==> src/rtl/leg_solver_pkg.sv <==
// Shared types and widths for the leg solver: y = floor(sqrt(r^2 - x^2)).
package leg_solver_pkg;
   localparam int unsigned W      = 8;
   localparam int unsigned RAD_W  = 16;
   localparam int unsigned REM_W  = W + 2;
   localparam int unsigned ITER_W = 3;

   typedef enum logic [1:0] {IDLE, SUB, ROOT, DONE} state_t;
endpackage

==> src/rtl/isqrt_step.sv <==
// One restoring square-root step: brings in two radicand bits, yields one root bit.
module isqrt_step
   import leg_solver_pkg::*;
(
   input  logic [REM_W-1:0] rem,
   input  logic [W-1:0]     root,
   input  logic [1:0]       rad_bits,
   output logic [REM_W-1:0] rem_nxt,
   output logic [W-1:0]     root_nxt
);
   logic [REM_W-1:0] rem_sh;
   logic [REM_W-1:0] trial;

   always_comb begin
      rem_sh = (rem << 2) | REM_W'(rad_bits);
      trial  = {root, 2'b01};
      if (rem_sh >= trial) begin
         rem_nxt  = rem_sh - trial;
         root_nxt = (root << 1) | W'(1);
      end else begin
         rem_nxt  = rem_sh;
         root_nxt = root << 1;
      end
   end
endmodule

==> src/rtl/leg_solver.sv <==
// Sequential leg solver: square-and-subtract, then 8 shift/subtract root steps.
module leg_solver
   import leg_solver_pkg::*;
#(
   parameter int unsigned W = 8
)(
   input  logic         clk,
   input  logic         rst_n,
   input  logic         ena,
   input  logic         start,
   input  logic [W-1:0] r_in,
   input  logic [W-1:0] x_in,
   output logic         busy,
   output logic         done,
   output logic [W-1:0] y_out,
   output logic         err
);
   state_t            state;
   logic [W-1:0]      r_q;
   logic [W-1:0]      x_q;
   logic [RAD_W-1:0]  rad;
   logic              neg;
   logic [REM_W-1:0]  rem;
   logic [W-1:0]      root;
   logic [ITER_W-1:0] iter;

   logic [RAD_W-1:0]  sq_r;
   logic [RAD_W-1:0]  sq_x;
   logic [RAD_W:0]    diff;
   logic [1:0]        rad_bits;
   logic [REM_W-1:0]  rem_nxt;
   logic [W-1:0]      root_nxt;

   always_comb begin
      sq_r     = RAD_W'(r_q) * RAD_W'(r_q);
      sq_x     = RAD_W'(x_q) * RAD_W'(x_q);
      diff     = {1'b0, sq_r} - {1'b0, sq_x};
      rad_bits = rad[{iter, 1'b0} +: 2];
   end

   isqrt_step u_step (
      .rem      (rem),
      .root     (root),
      .rad_bits (rad_bits),
      .rem_nxt  (rem_nxt),
      .root_nxt (root_nxt)
   );

   // Result registers load on the final ROOT edge so done is valid one edge earlier
   // than a separate DONE-state load would allow; DONE then only retires the pulse.
   always_ff @(posedge clk or negedge rst_n) begin
      if (!rst_n) begin
         state <= IDLE;
         r_q   <= '0;
         x_q   <= '0;
         rad   <= '0;
         neg   <= 1'b0;
         rem   <= '0;
         root  <= '0;
         iter  <= '0;
         busy  <= 1'b0;
         done  <= 1'b0;
         y_out <= '0;
         err   <= 1'b0;
      end else if (ena) begin
         case (state)
            IDLE: begin
               if (start) begin
                  r_q   <= r_in;
                  x_q   <= x_in;
                  busy  <= 1'b1;
                  state <= SUB;
               end
            end
            SUB: begin
               neg   <= diff[RAD_W];
               rad   <= diff[RAD_W] ? '0 : diff[RAD_W-1:0];
               rem   <= '0;
               root  <= '0;
               iter  <= '1;
               state <= ROOT;
            end
            ROOT: begin
               rem  <= rem_nxt;
               root <= root_nxt;
               iter <= iter - 1'b1;
               if (iter == '0) begin
                  done  <= 1'b1;
                  y_out <= neg ? '0 : root_nxt;
                  err   <= neg;
                  state <= DONE;
               end
            end
            DONE: begin
               done  <= 1'b0;
               busy  <= 1'b0;
               state <= IDLE;
            end
            default: state <= IDLE;
         endcase
      end
   end
endmodule
==> config.mk <==
export PLATFORM = ihp-sg13g2
export DESIGN_NAME = leg_solver
export DESIGN_NICKNAME = d
export VERILOG_FILES = /design/src/rtl/leg_solver_pkg.sv /design/src/rtl/isqrt_step.sv /design/src/rtl/leg_solver.sv
export SDC_FILE = /design/constraint.sdc
export NUM_CORES = 1
export LEC_CHECK = 0
export BUFFER_PORTS_ARGS = -buffer_cell sg13g2_buf_2
export CORE_ASPECT_RATIO = 1.5
export CORE_MARGIN = 22
export CORE_UTILIZATION = 55
export CTS_CLUSTER_DIAMETER = 50
export DETAILED_ROUTE_END_ITERATION = 12
export PLACE_DENSITY = 0.72
export SLEW_MARGIN = 0
export SYNTH_ARGS = -nofsm -noshare
export SYNTH_HDL_FRONTEND = slang
export SYNTH_SLANG_ARGS = --single-unit
==> constraint.sdc <==
create_clock -name clk -period 4.2 [get_ports clk]
set_input_delay 0.63 -clock clk [delete_from_list [all_inputs] [get_ports clk]]
set_output_delay 0.63 -clock clk [all_outputs]
set_load 0.1 [all_outputs]
==> results of run 1 <==
metrics by stage:
| stage | hold WS [ns] | worst slack, ns |
|---|---|---|
| CTS | 0.286 | 0.279 |
| global placement | 0.271 | 0.329 |
| detailed placement | 0.276 | 0.280 |
| floorplan | 0.262 | 1.09 |
| finish | 0.281 | 0.382 |
| global route | 0.299 | 0.00168 |
synthesized netlist by cell type:
library cell	count	area (µm²)
and2_2	1	10.9
xnor2_1	102	1480
dfrbpq_1	65	3180
buf_8	6	142
nand3_1	42	381
nand2_1	160	1160
or2_1	20	181
nor3_2	9	147
nor2_2	1	10.9
and3_1	11	140
or3_1	6	76.2
inv_1	49	267
nor4_1	13	142
buf_2	31	281
nand3b_1	9	114
buf_16	1	45.4
or4_1	1	14.5
buf_1	54	392
a21o_1	57	724
a221oi_1	26	377
buf_4	13	189
nor3_1	34	308
and2_1	41	372
nand4_1	11	120
nor2_1	80	581
a22oi_1	41	445
a21oi_1	85	771
nor2b_1	36	327
xor2_1	30	435
and4_1	7	102
mux2_1	42	762
inv_2	2	14.5
nand2b_1	33	299
nor4_2	6	131
mux4_1	5	191
a21oi_2	1	14.5
a21o_2	1	14.5
o21ai_1	136	1230
area by class of cell:
type | instances | area share
clock buffer | 17 | 0.0452
clock inverter | 15 | 0.00492
inverter | 51 | 0.0170
sequential | 65 | 0.192
timing repair buffer | 158 | 0.0736
multi-input combinational | 1047 | 0.667
how the worst min path moves through the flow:
stage	startpoint	slack (ns)	cells after the start	endpoint
floorplan	rad[14]	0.26	2	rad[14]
global placement	done	0.27	2	done
detailed placement	done	0.28	2	done
CTS	done	0.29	2	done
global route	rem[4]	0.30	2	rem[4]
finish	done	0.28	2	done
state kept, by name, summed over array words and instances (netlist names):
register and flops:
err 1, root 8, y_out 8, state 2
rem 8, rad 16, neg 1, r_q 8
iter 3, x_q 8, done 1, busy 1
logic make-up (layout without fill, tap and decap cells):
logic type,Yosys count,count (layout)
DFF,65,65
and+or+nand+nor,521,521
xor gates and xnor gates,132,132
AOI/OAI and AO/OA,347,347
buffers and inverters,156,241
muxes,47,47
routing by layer:
metal / GRT usage / vias to the layer above / wire (µm) / part of all wire
Metal4: 0.0111 / 4 / 3260 / 0.097
Metal5: 0 / - / 7 / 0.00021
Metal1: - / 4603 / - / -
Metal3: 0.124 / 380 / 12100 / 0.36
Metal2: 0.289 / 4054 / 18100 / 0.54
timing repair:
item | CTS | global route
setup buffers | 0 | 13
setup endpoints to repair | 0 | 15
gates resized for setup | 0 | 4
critical path, stage by stage (launching register included):
cell,delay (ns)
dfrbpq_1,0.26
buf_1,0.19
buf_1,0.18
a22oi_1,0.17
xor2_1,0.14
xnor2_1,0.19
nand3_1,0.21
a21o_1,0.20
and4_1,0.13
nor4_1,0.22
nor4_1,0.11
nor4_2,0.22
o21ai_1,0.14
and3_1,0.15
or3_1,0.15
and4_1,0.11
o21ai_1,0.17
a22oi_1,0.16
nor2_2,0.10
a21o_1,0.18
buf_2,0.16
nor3_1,0.06
a21o_1,0.11
==> impl_metrics.json, run 1 <==
{
  "status": "finished with violations",
  "violations": "fanout limit",
  "antenna_left": 0,
  "hold_path.class": "flip-flop to flip-flop",
  "clk_latency_ns": 0.31,
  "place_inst": 1308,
  "antenna-diode-count": 0,
  "finalSetupViolCount": 0,
  "synth_comb_area_leader": "simple AND/OR/NAND/NOR gates",
  "clkSinkCount": 65,
  "dpl_cell_area_um2": 15600,
  "vias": 9041,
  "hpwl_um": 26900,
  "synthMuxAreaShare": 0.0611,
  "taps": 0,
  "rrSetupSlack_ns": 0.38,
  "core_um2": 28000,
  "ys_ff_latch": 65,
  "fanout_violations": 1,
  "grt_pass1_vias": 8341,
  "reg2regPathDepth": 22,
  "nets": 1360,
  "grt_max_degree": 17,
  "cts-hold-fix-buffers": 0,
  "hold_viol": 0,
  "synth_cells": 1268,
  "worstSetupPathType": "flip-flop to flip-flop",
  "die-area_um2": 45400,
  "cts_tree": "built",
  "setup_tns_ns": 0,
  "layout_common_cells": "159 x nand2_1, 136 x o21ai_1, 117 x buf_1",
  "finalCritPeriodShare": 0.909,
  "synth_area_um2": 15600,
  "htreeDepth": 4,
  "yosysSeqAreaShare": 0.204,
  "drc": 0,
  "io_buffers": 30,
  "postLayoutCoreUtil": 0.592,
  "cap_viol_max_count": 0,
  "rows": 54,
  "worstSetupEndpoint": "rad[2]",
  "dr.pass1.iters": 5,
  "dieWidth_um": 181,
  "start_util": 0.556,
  "synth_compound_area_frac": 0.230,
  "cts_root_buf": "buf_8",
  "finalNonFillerCells": 1353,
  "tightest_slew_ns": 0.327,
  "drt_first_iter_violations": 659,
  "regArea_um2": 3180,
  "place_congestion": 0.531,
  "ys_types": 38,
  "wirelength_um": 33500,
  "cp-start-kind": "flip-flop",
  "grt_pass1_wl_um": 53300,
  "grt_usage": 0.100,
  "rr_startpoint": "x_q[5]",
  "fin_skew_ns": 0.0185,
  "antenna_found_initial": 0,
  "cts.reportedPaths.clkPinSlew_ns": 0.03,
  "arrival_ns": 3.99,
  "min_period_ns": 3.82,
  "synth.yosys.warnings": 1,
  "wl_per_cell_um": 24.7,
  "reg2reg_to": "rad[2]",
  "synth-simple-area-share": 0.296,
  "clockBufferDepth": 2,
  "syn_to_final_growth_pct": 6.46,
  "viasPerCell": 6.68,
  "multi_input_area_um2": 11100,
  "syn_area_per_cell_um2": 12.3,
  "cp-startpoint": "x_q[5]",
  "end_kind": "flip-flop",
  "path_max_fanout": 8,
  "fp.dieH_um": 250,
  "syn_nets": 1288,
  "slew_headroom": 0.870,
  "final_common_cell": "nand2_1",
  "max_freq_ghz": 0.262,
  "rsz0062_at_grt": "false",
  "final_max_slew_viol_count": 0,
  "cts_buffers": 17,
  "overflow": 0,
  "io_pins": 31,
  "crit_required_ns": 4.38,
  "final_area_um2": 16600,
  "synth_xor_area_frac": 0.123,
  "drive_above_1_share": 0.0591,
  "fill_cells": 1610
}
Power of run 1 is left out: the tool's default activity adds up to more than one toggle a clock period on the data nets, which glitch-free logic cannot reach.
==> run 2: changes to the inputs <==
--- a/config.mk
+++ b/config.mk
@@ -5,13 +5,13 @@
 export SDC_FILE = /design/constraint.sdc
 export NUM_CORES = 1
 export LEC_CHECK = 0
-export BUFFER_PORTS_ARGS = -buffer_cell sg13g2_buf_2
 export CORE_ASPECT_RATIO = 1.5
 export CORE_MARGIN = 22
 export CORE_UTILIZATION = 55
 export CTS_CLUSTER_DIAMETER = 50
 export DETAILED_ROUTE_END_ITERATION = 12
-export PLACE_DENSITY = 0.72
+export DONT_BUFFER_PORTS = 1
+export PLACE_DENSITY = 0.71
 export SLEW_MARGIN = 0
 export SYNTH_ARGS = -nofsm -noshare
 export SYNTH_HDL_FRONTEND = slang
==> impl_metrics.json, run 2 (same netlist as run 1, synthesis figures left out) <==
{
  "regMostFlops": "rad",
  "wl_per_cell_um": 25.0,
  "clockBufferDepth": 2,
  "layout_common_cells": "159 x nand2_1, 136 x o21ai_1, 102 x xnor2_1",
  "path_max_fanout": 8,
  "max_freq_ghz": 0.261,
  "status": "finished with violations",
  "drt_first_iter_violations": 667,
  "viasPerCell": 6.93,
  "cts.reportedPaths.clkPinSlew_ns": 0.03,
  "syn_to_final_growth_pct": 3.55,
  "fill_cells": 1649,
  "clk_latency_ns": 0.30,
  "cap_viol_max_count": 0,
  "dieWidth_um": 181,
  "cts_buffers": 17,
  "busiest_layer": "Metal2",
  "fp.dieH_um": 250,
  "arrival_ns": 4.01,
  "antenna_left": 0,
  "clkSinkCount": 65,
  "rsz0062_at_grt": "false",
  "grt_max_degree": 66,
  "dr.pass1.iters": 5,
  "grt_use_metal3": 0.122,
  "cp-start-kind": "flip-flop",
  "grt_usage": 0.0973,
  "finalCritPeriodShare": 0.912,
  "io_buffers": 0,
  "final_common_cell": "nand2_1",
  "end_kind": "flip-flop",
  "fanout_violations": 1,
  "final_max_slew_viol_count": 0,
  "rows": 54,
  "die-area_um2": 45400,
  "core_um2": 28000,
  "finalSetupViolCount": 0,
  "hold_slack_ns": 0.287,
  "antenna-diode-count": 0,
  "tightest_slew_ns": 0.456,
  "min_period_ns": 3.83,
  "pre_cts_slack_ns": 0.314,
  "grt_util_metal2": 0.281,
  "grt_pass1_wl_um": 52100,
  "drc": 0,
  "start_util": 0.556,
  "antenna_found_initial": 0,
  "place_congestion": 0.499,
  "overflow": 0,
  "taps": 0,
  "worstSetupPathType": "flip-flop to flip-flop",
  "drive_above_1_share": 0.0354,
  "largest_reg_flops": 16,
  "grtUsagemetal4": 0.00835,
  "hold_viol": 0,
  "cts-hold-fix-buffers": 0,
  "cts_tree": "built",
  "crit_required_ns": 4.38,
  "hold_path.class": "flip-flop to flip-flop",
  "violations": "fanout limit",
  "wirelength_um": 32500,
  "fin_skew_ns": 0.00966,
  "cts_root_buf": "buf_8",
  "htreeDepth": 4,
  "vias": 8999,
  "setup_tns_ns": 0,
  "nets": 1306,
  "hpwl_um": 25800,
  "layout_setup_ws_ns": 0.370,
  "grt_pass1_vias": 8205,
  "slew_headroom": 0.818,
  "io_pins": 31
}
run 2: cell types whose count changed in the layout (fill, tap and decap cells not counted), sizes merged:
cell / change
buf: -54
run 2: final cells by class:
class / instances / area (µm²) / share of cell area
clock inverter: 15 / 81.6 / 0.00506
clock buffer: 17 / 749 / 0.0464
multi-input combinational: 1047 / 11100 / 0.686
timing repair buffer: 104 / 767 / 0.0476
inverter: 51 / 281 / 0.0174
sequential: 65 / 3180 / 0.197
run 2: worst paths after layout:
kind,start,end,slack (ns),depth (start not counted)
worst max-delay path,x_q[3],rad[11],0.37,22
worst min-delay path,rem[4],rem[4],0.29,2
worst max register to register,x_q[3],rad[11],0.37,22
worst min register to register,rem[4],rem[4],0.29,2
max in group asynchronous,rst_n,rad[13],3.71,0
min in group asynchronous,rst_n,r_q[3],0.43,0
run 2: per-stage QoR:
| stage | cell area [µm²] | instances | util |
|---|---|---|---|
| after floorplan | 15600 | 1268 | - |
| after global placement | 15300 | 1264 | 0.545 |
| after detailed placement | 15300 | 1264 | 0.545 |
| after CTS | 16100 | 1296 | 0.575 |
| after global routing | 16100 | 1299 | 0.576 |
| final | 16100 | 1299 | 0.576 |
run 2: metal layers:
metal	wire length (µm)	part of all wire
Metal2	17600	0.54
Metal3	12200	0.38
Metal4	2570	0.079
Metal5	6	0.00018
run 2: critical path, stage by stage (launching register included):
cell and delay [ns]:
dfrbpq_1 0.25, buf_1 0.22, buf_1 0.22, or3_1 0.12, a21oi_1 0.08, nor3_1 0.24, nand3_1 0.22, a21o_1 0.20
and4_1 0.14, nor4_1 0.21, nor4_1 0.09, nor4_2 0.23, a21oi_1 0.14, or2_1 0.16, a21o_1 0.12, and4_1 0.11
o21ai_1 0.15, a22oi_1 0.14, nor2_2 0.08, a21o_1 0.16, buf_1 0.22, nor3_2 0.08, a21o_1 0.11
run 2: timing repair:
item / CTS / global route
gates resized for setup: 0 / 1
endpoints found under the setup margin: 0 / 16
endpoints found under the hold margin: 0 / 0
setup buffers: 0 / 3
Power of run 2 is left out for the same reason.
==> run 3: changes to the inputs <==
--- a/config.mk
+++ b/config.mk
@@ -8,6 +8,7 @@
 export CORE_ASPECT_RATIO = 1.5
 export CORE_MARGIN = 22
 export CORE_UTILIZATION = 55
+export CTS_BUF_LIST = sg13g2_buf_2
 export CTS_CLUSTER_DIAMETER = 50
 export DETAILED_ROUTE_END_ITERATION = 12
 export DONT_BUFFER_PORTS = 1
==> impl_metrics.json, run 3 (same netlist as run 1, synthesis figures left out) <==
{
  "status": "finished with violations",
  "violations": "fanout limit",
  "fp.dieH_um": 250,
  "hpwl_um": 25800,
  "syn_to_final_growth_pct": -0.268,
  "clkSinkCount": 65,
  "cpMaxStageDelayCell": "dfrbpq_1",
  "viasPerCell": 6.88,
  "pre_cts_slack_ns": 0.314,
  "core_um2": 28000,
  "finalNonFillerCells": 1299,
  "worstSetupEndpoint": "rad[11]",
  "rr_startpoint": "r_q[2]",
  "io_buffers": 0,
  "wl_per_cell_um": 24.7,
  "io_pins": 31,
  "crit_required_ns": 4.40,
  "regMostFlops": "rad",
  "antenna_left": 0,
  "setup_tns_ns": 0,
  "drive_above_1_share": 0.0354,
  "hold_path.class": "flip-flop to flip-flop",
  "drt_first_iter_violations": 654,
  "min_period_ns": 3.83,
  "cp_top_family": "compound AO/OA/AOI/OAI gates",
  "htreeDepth": 4,
  "cap_viol_max_count": 0,
  "hold_viol": 0,
  "rrSetupSlack_ns": 0.37,
  "antenna_found_initial": 0,
  "grt_max_degree": 66,
  "clk_latency_ns": 0.33,
  "fin_skew_ns": 0.0234,
  "grt_pass1_wl_um": 51600,
  "end_kind": "flip-flop",
  "critPathMaxStageDelay_ns": 0.30,
  "layout_setup_ws_ns": 0.372,
  "final_common_cell": "nand2_1",
  "cts_tree": "built",
  "final_max_slew_viol_count": 0,
  "worstSetupPathType": "flip-flop to flip-flop",
  "path_max_fanout": 8,
  "dr.pass1.iters": 4,
  "max_freq_ghz": 0.261,
  "overflow": 0,
  "die-area_um2": 45400,
  "layout_common_cells": "159 x nand2_1, 136 x o21ai_1, 102 x xnor2_1",
  "cp_cell_sequence": "buf_1 -> buf_2 -> buf_1 -> nand2_1 -> o21ai_1 -> o21ai_1 -> a21o_1 -> a21o_1 -> and4_1 -> nor4_1 -> nor4_1 -> nor4_2 -> a21oi_1 -> or2_1 -> a21o_1 -> and4_1 -> o21ai_1 -> a22oi_1 -> nor2_2 -> a21o_1 -> buf_1 -> nor3_2 -> a21o_1",
  "cp-start-kind": "flip-flop",
  "taps": 0,
  "dieWidth_um": 181,
  "clockBufferDepth": 2,
  "drc": 0,
  "slew_headroom": 0.819,
  "wirelength_um": 32100,
  "cp-startpoint": "r_q[2]",
  "finalSetupViolCount": 0,
  "reg2reg_to": "rad[11]",
  "rows": 54,
  "grt_pass1_vias": 8167,
  "start_util": 0.556,
  "finalCritPeriodShare": 0.911,
  "fanout_violations": 1,
  "arrival_ns": 4.03,
  "reg2regPathDepth": 23,
  "tightest_slew_ns": 0.454,
  "cp.depth": 23,
  "cts.reportedPaths.clkPinSlew_ns": 0.08,
  "antenna-diode-count": 0,
  "rsz0062_at_grt": "false",
  "cts_root_buf": "buf_2",
  "place_congestion": 0.499,
  "postLayoutCoreUtil": 0.555,
  "place_inst": 1264,
  "vias": 8943,
  "crit_top_cell": "a21o_1",
  "grt_usage": 0.0958,
  "cts_buffers": 17,
  "largest_reg_flops": 16,
  "nets": 1306,
  "cts-hold-fix-buffers": 0,
  "worst-path-buf-inv": 4
}
==> run 3: what timing repair did <==
item | in CTS | in global routing
setup buffers | 0 | 3
setup endpoints to repair | 0 | 16
gates resized for setup | 0 | 1
==> run 3: worst reg2reg max path: cells and delay by family, from the launching register on <==
kind                   cells  stage delay (ns)
and+or+nand+nor            9             1.25
DFF                        1             0.30
AOI/OAI and AO/OA         10             1.44
buffers and inverters      4             0.74
==> run 3: area by class of cell <==
class	count	area (µm²)
clock buffer	17	154
clock inverter	15	81.6
fill	1711	12500
inverter	51	281
multi-input combinational	1047	11100
sequential	65	3180
timing repair buffer	104	767
==> run 3: worst min path at each step <==
stage	startpoint	end	slack [ns]	cells past startpoint
global placement	rem[4]	rem[4]	0.28	2
detailed placement	rem[4]	rem[4]	0.28	2
CTS	rem[4]	rem[4]	0.30	2
finish	rem[4]	rem[4]	0.30	2
global route	rem[4]	rem[4]	0.32	2
floorplan	rad[14]	rad[14]	0.26	2
==> run 3: routing by layer <==
layer,vias up,track usage,wire length [µm]
Metal5,-,0,36
Metal3,370,0.123,12100
Metal4,4,0.00785,2660
Metal1,4486,-,-
Metal2,4083,0.273,17300
==> run 3: stage by stage <==
| stage | area, µm² | hold WS, ns |
|---|---|---|
| after floorplan | 15600 | 0.262 |
| after global placement | 15300 | 0.279 |
| after detailed placement | 15300 | 0.285 |
| after CTS | 15500 | 0.303 |
| after global routing | 15500 | 0.323 |
| final | 15500 | 0.300 |
Power of run 3 is left out for the same reason.
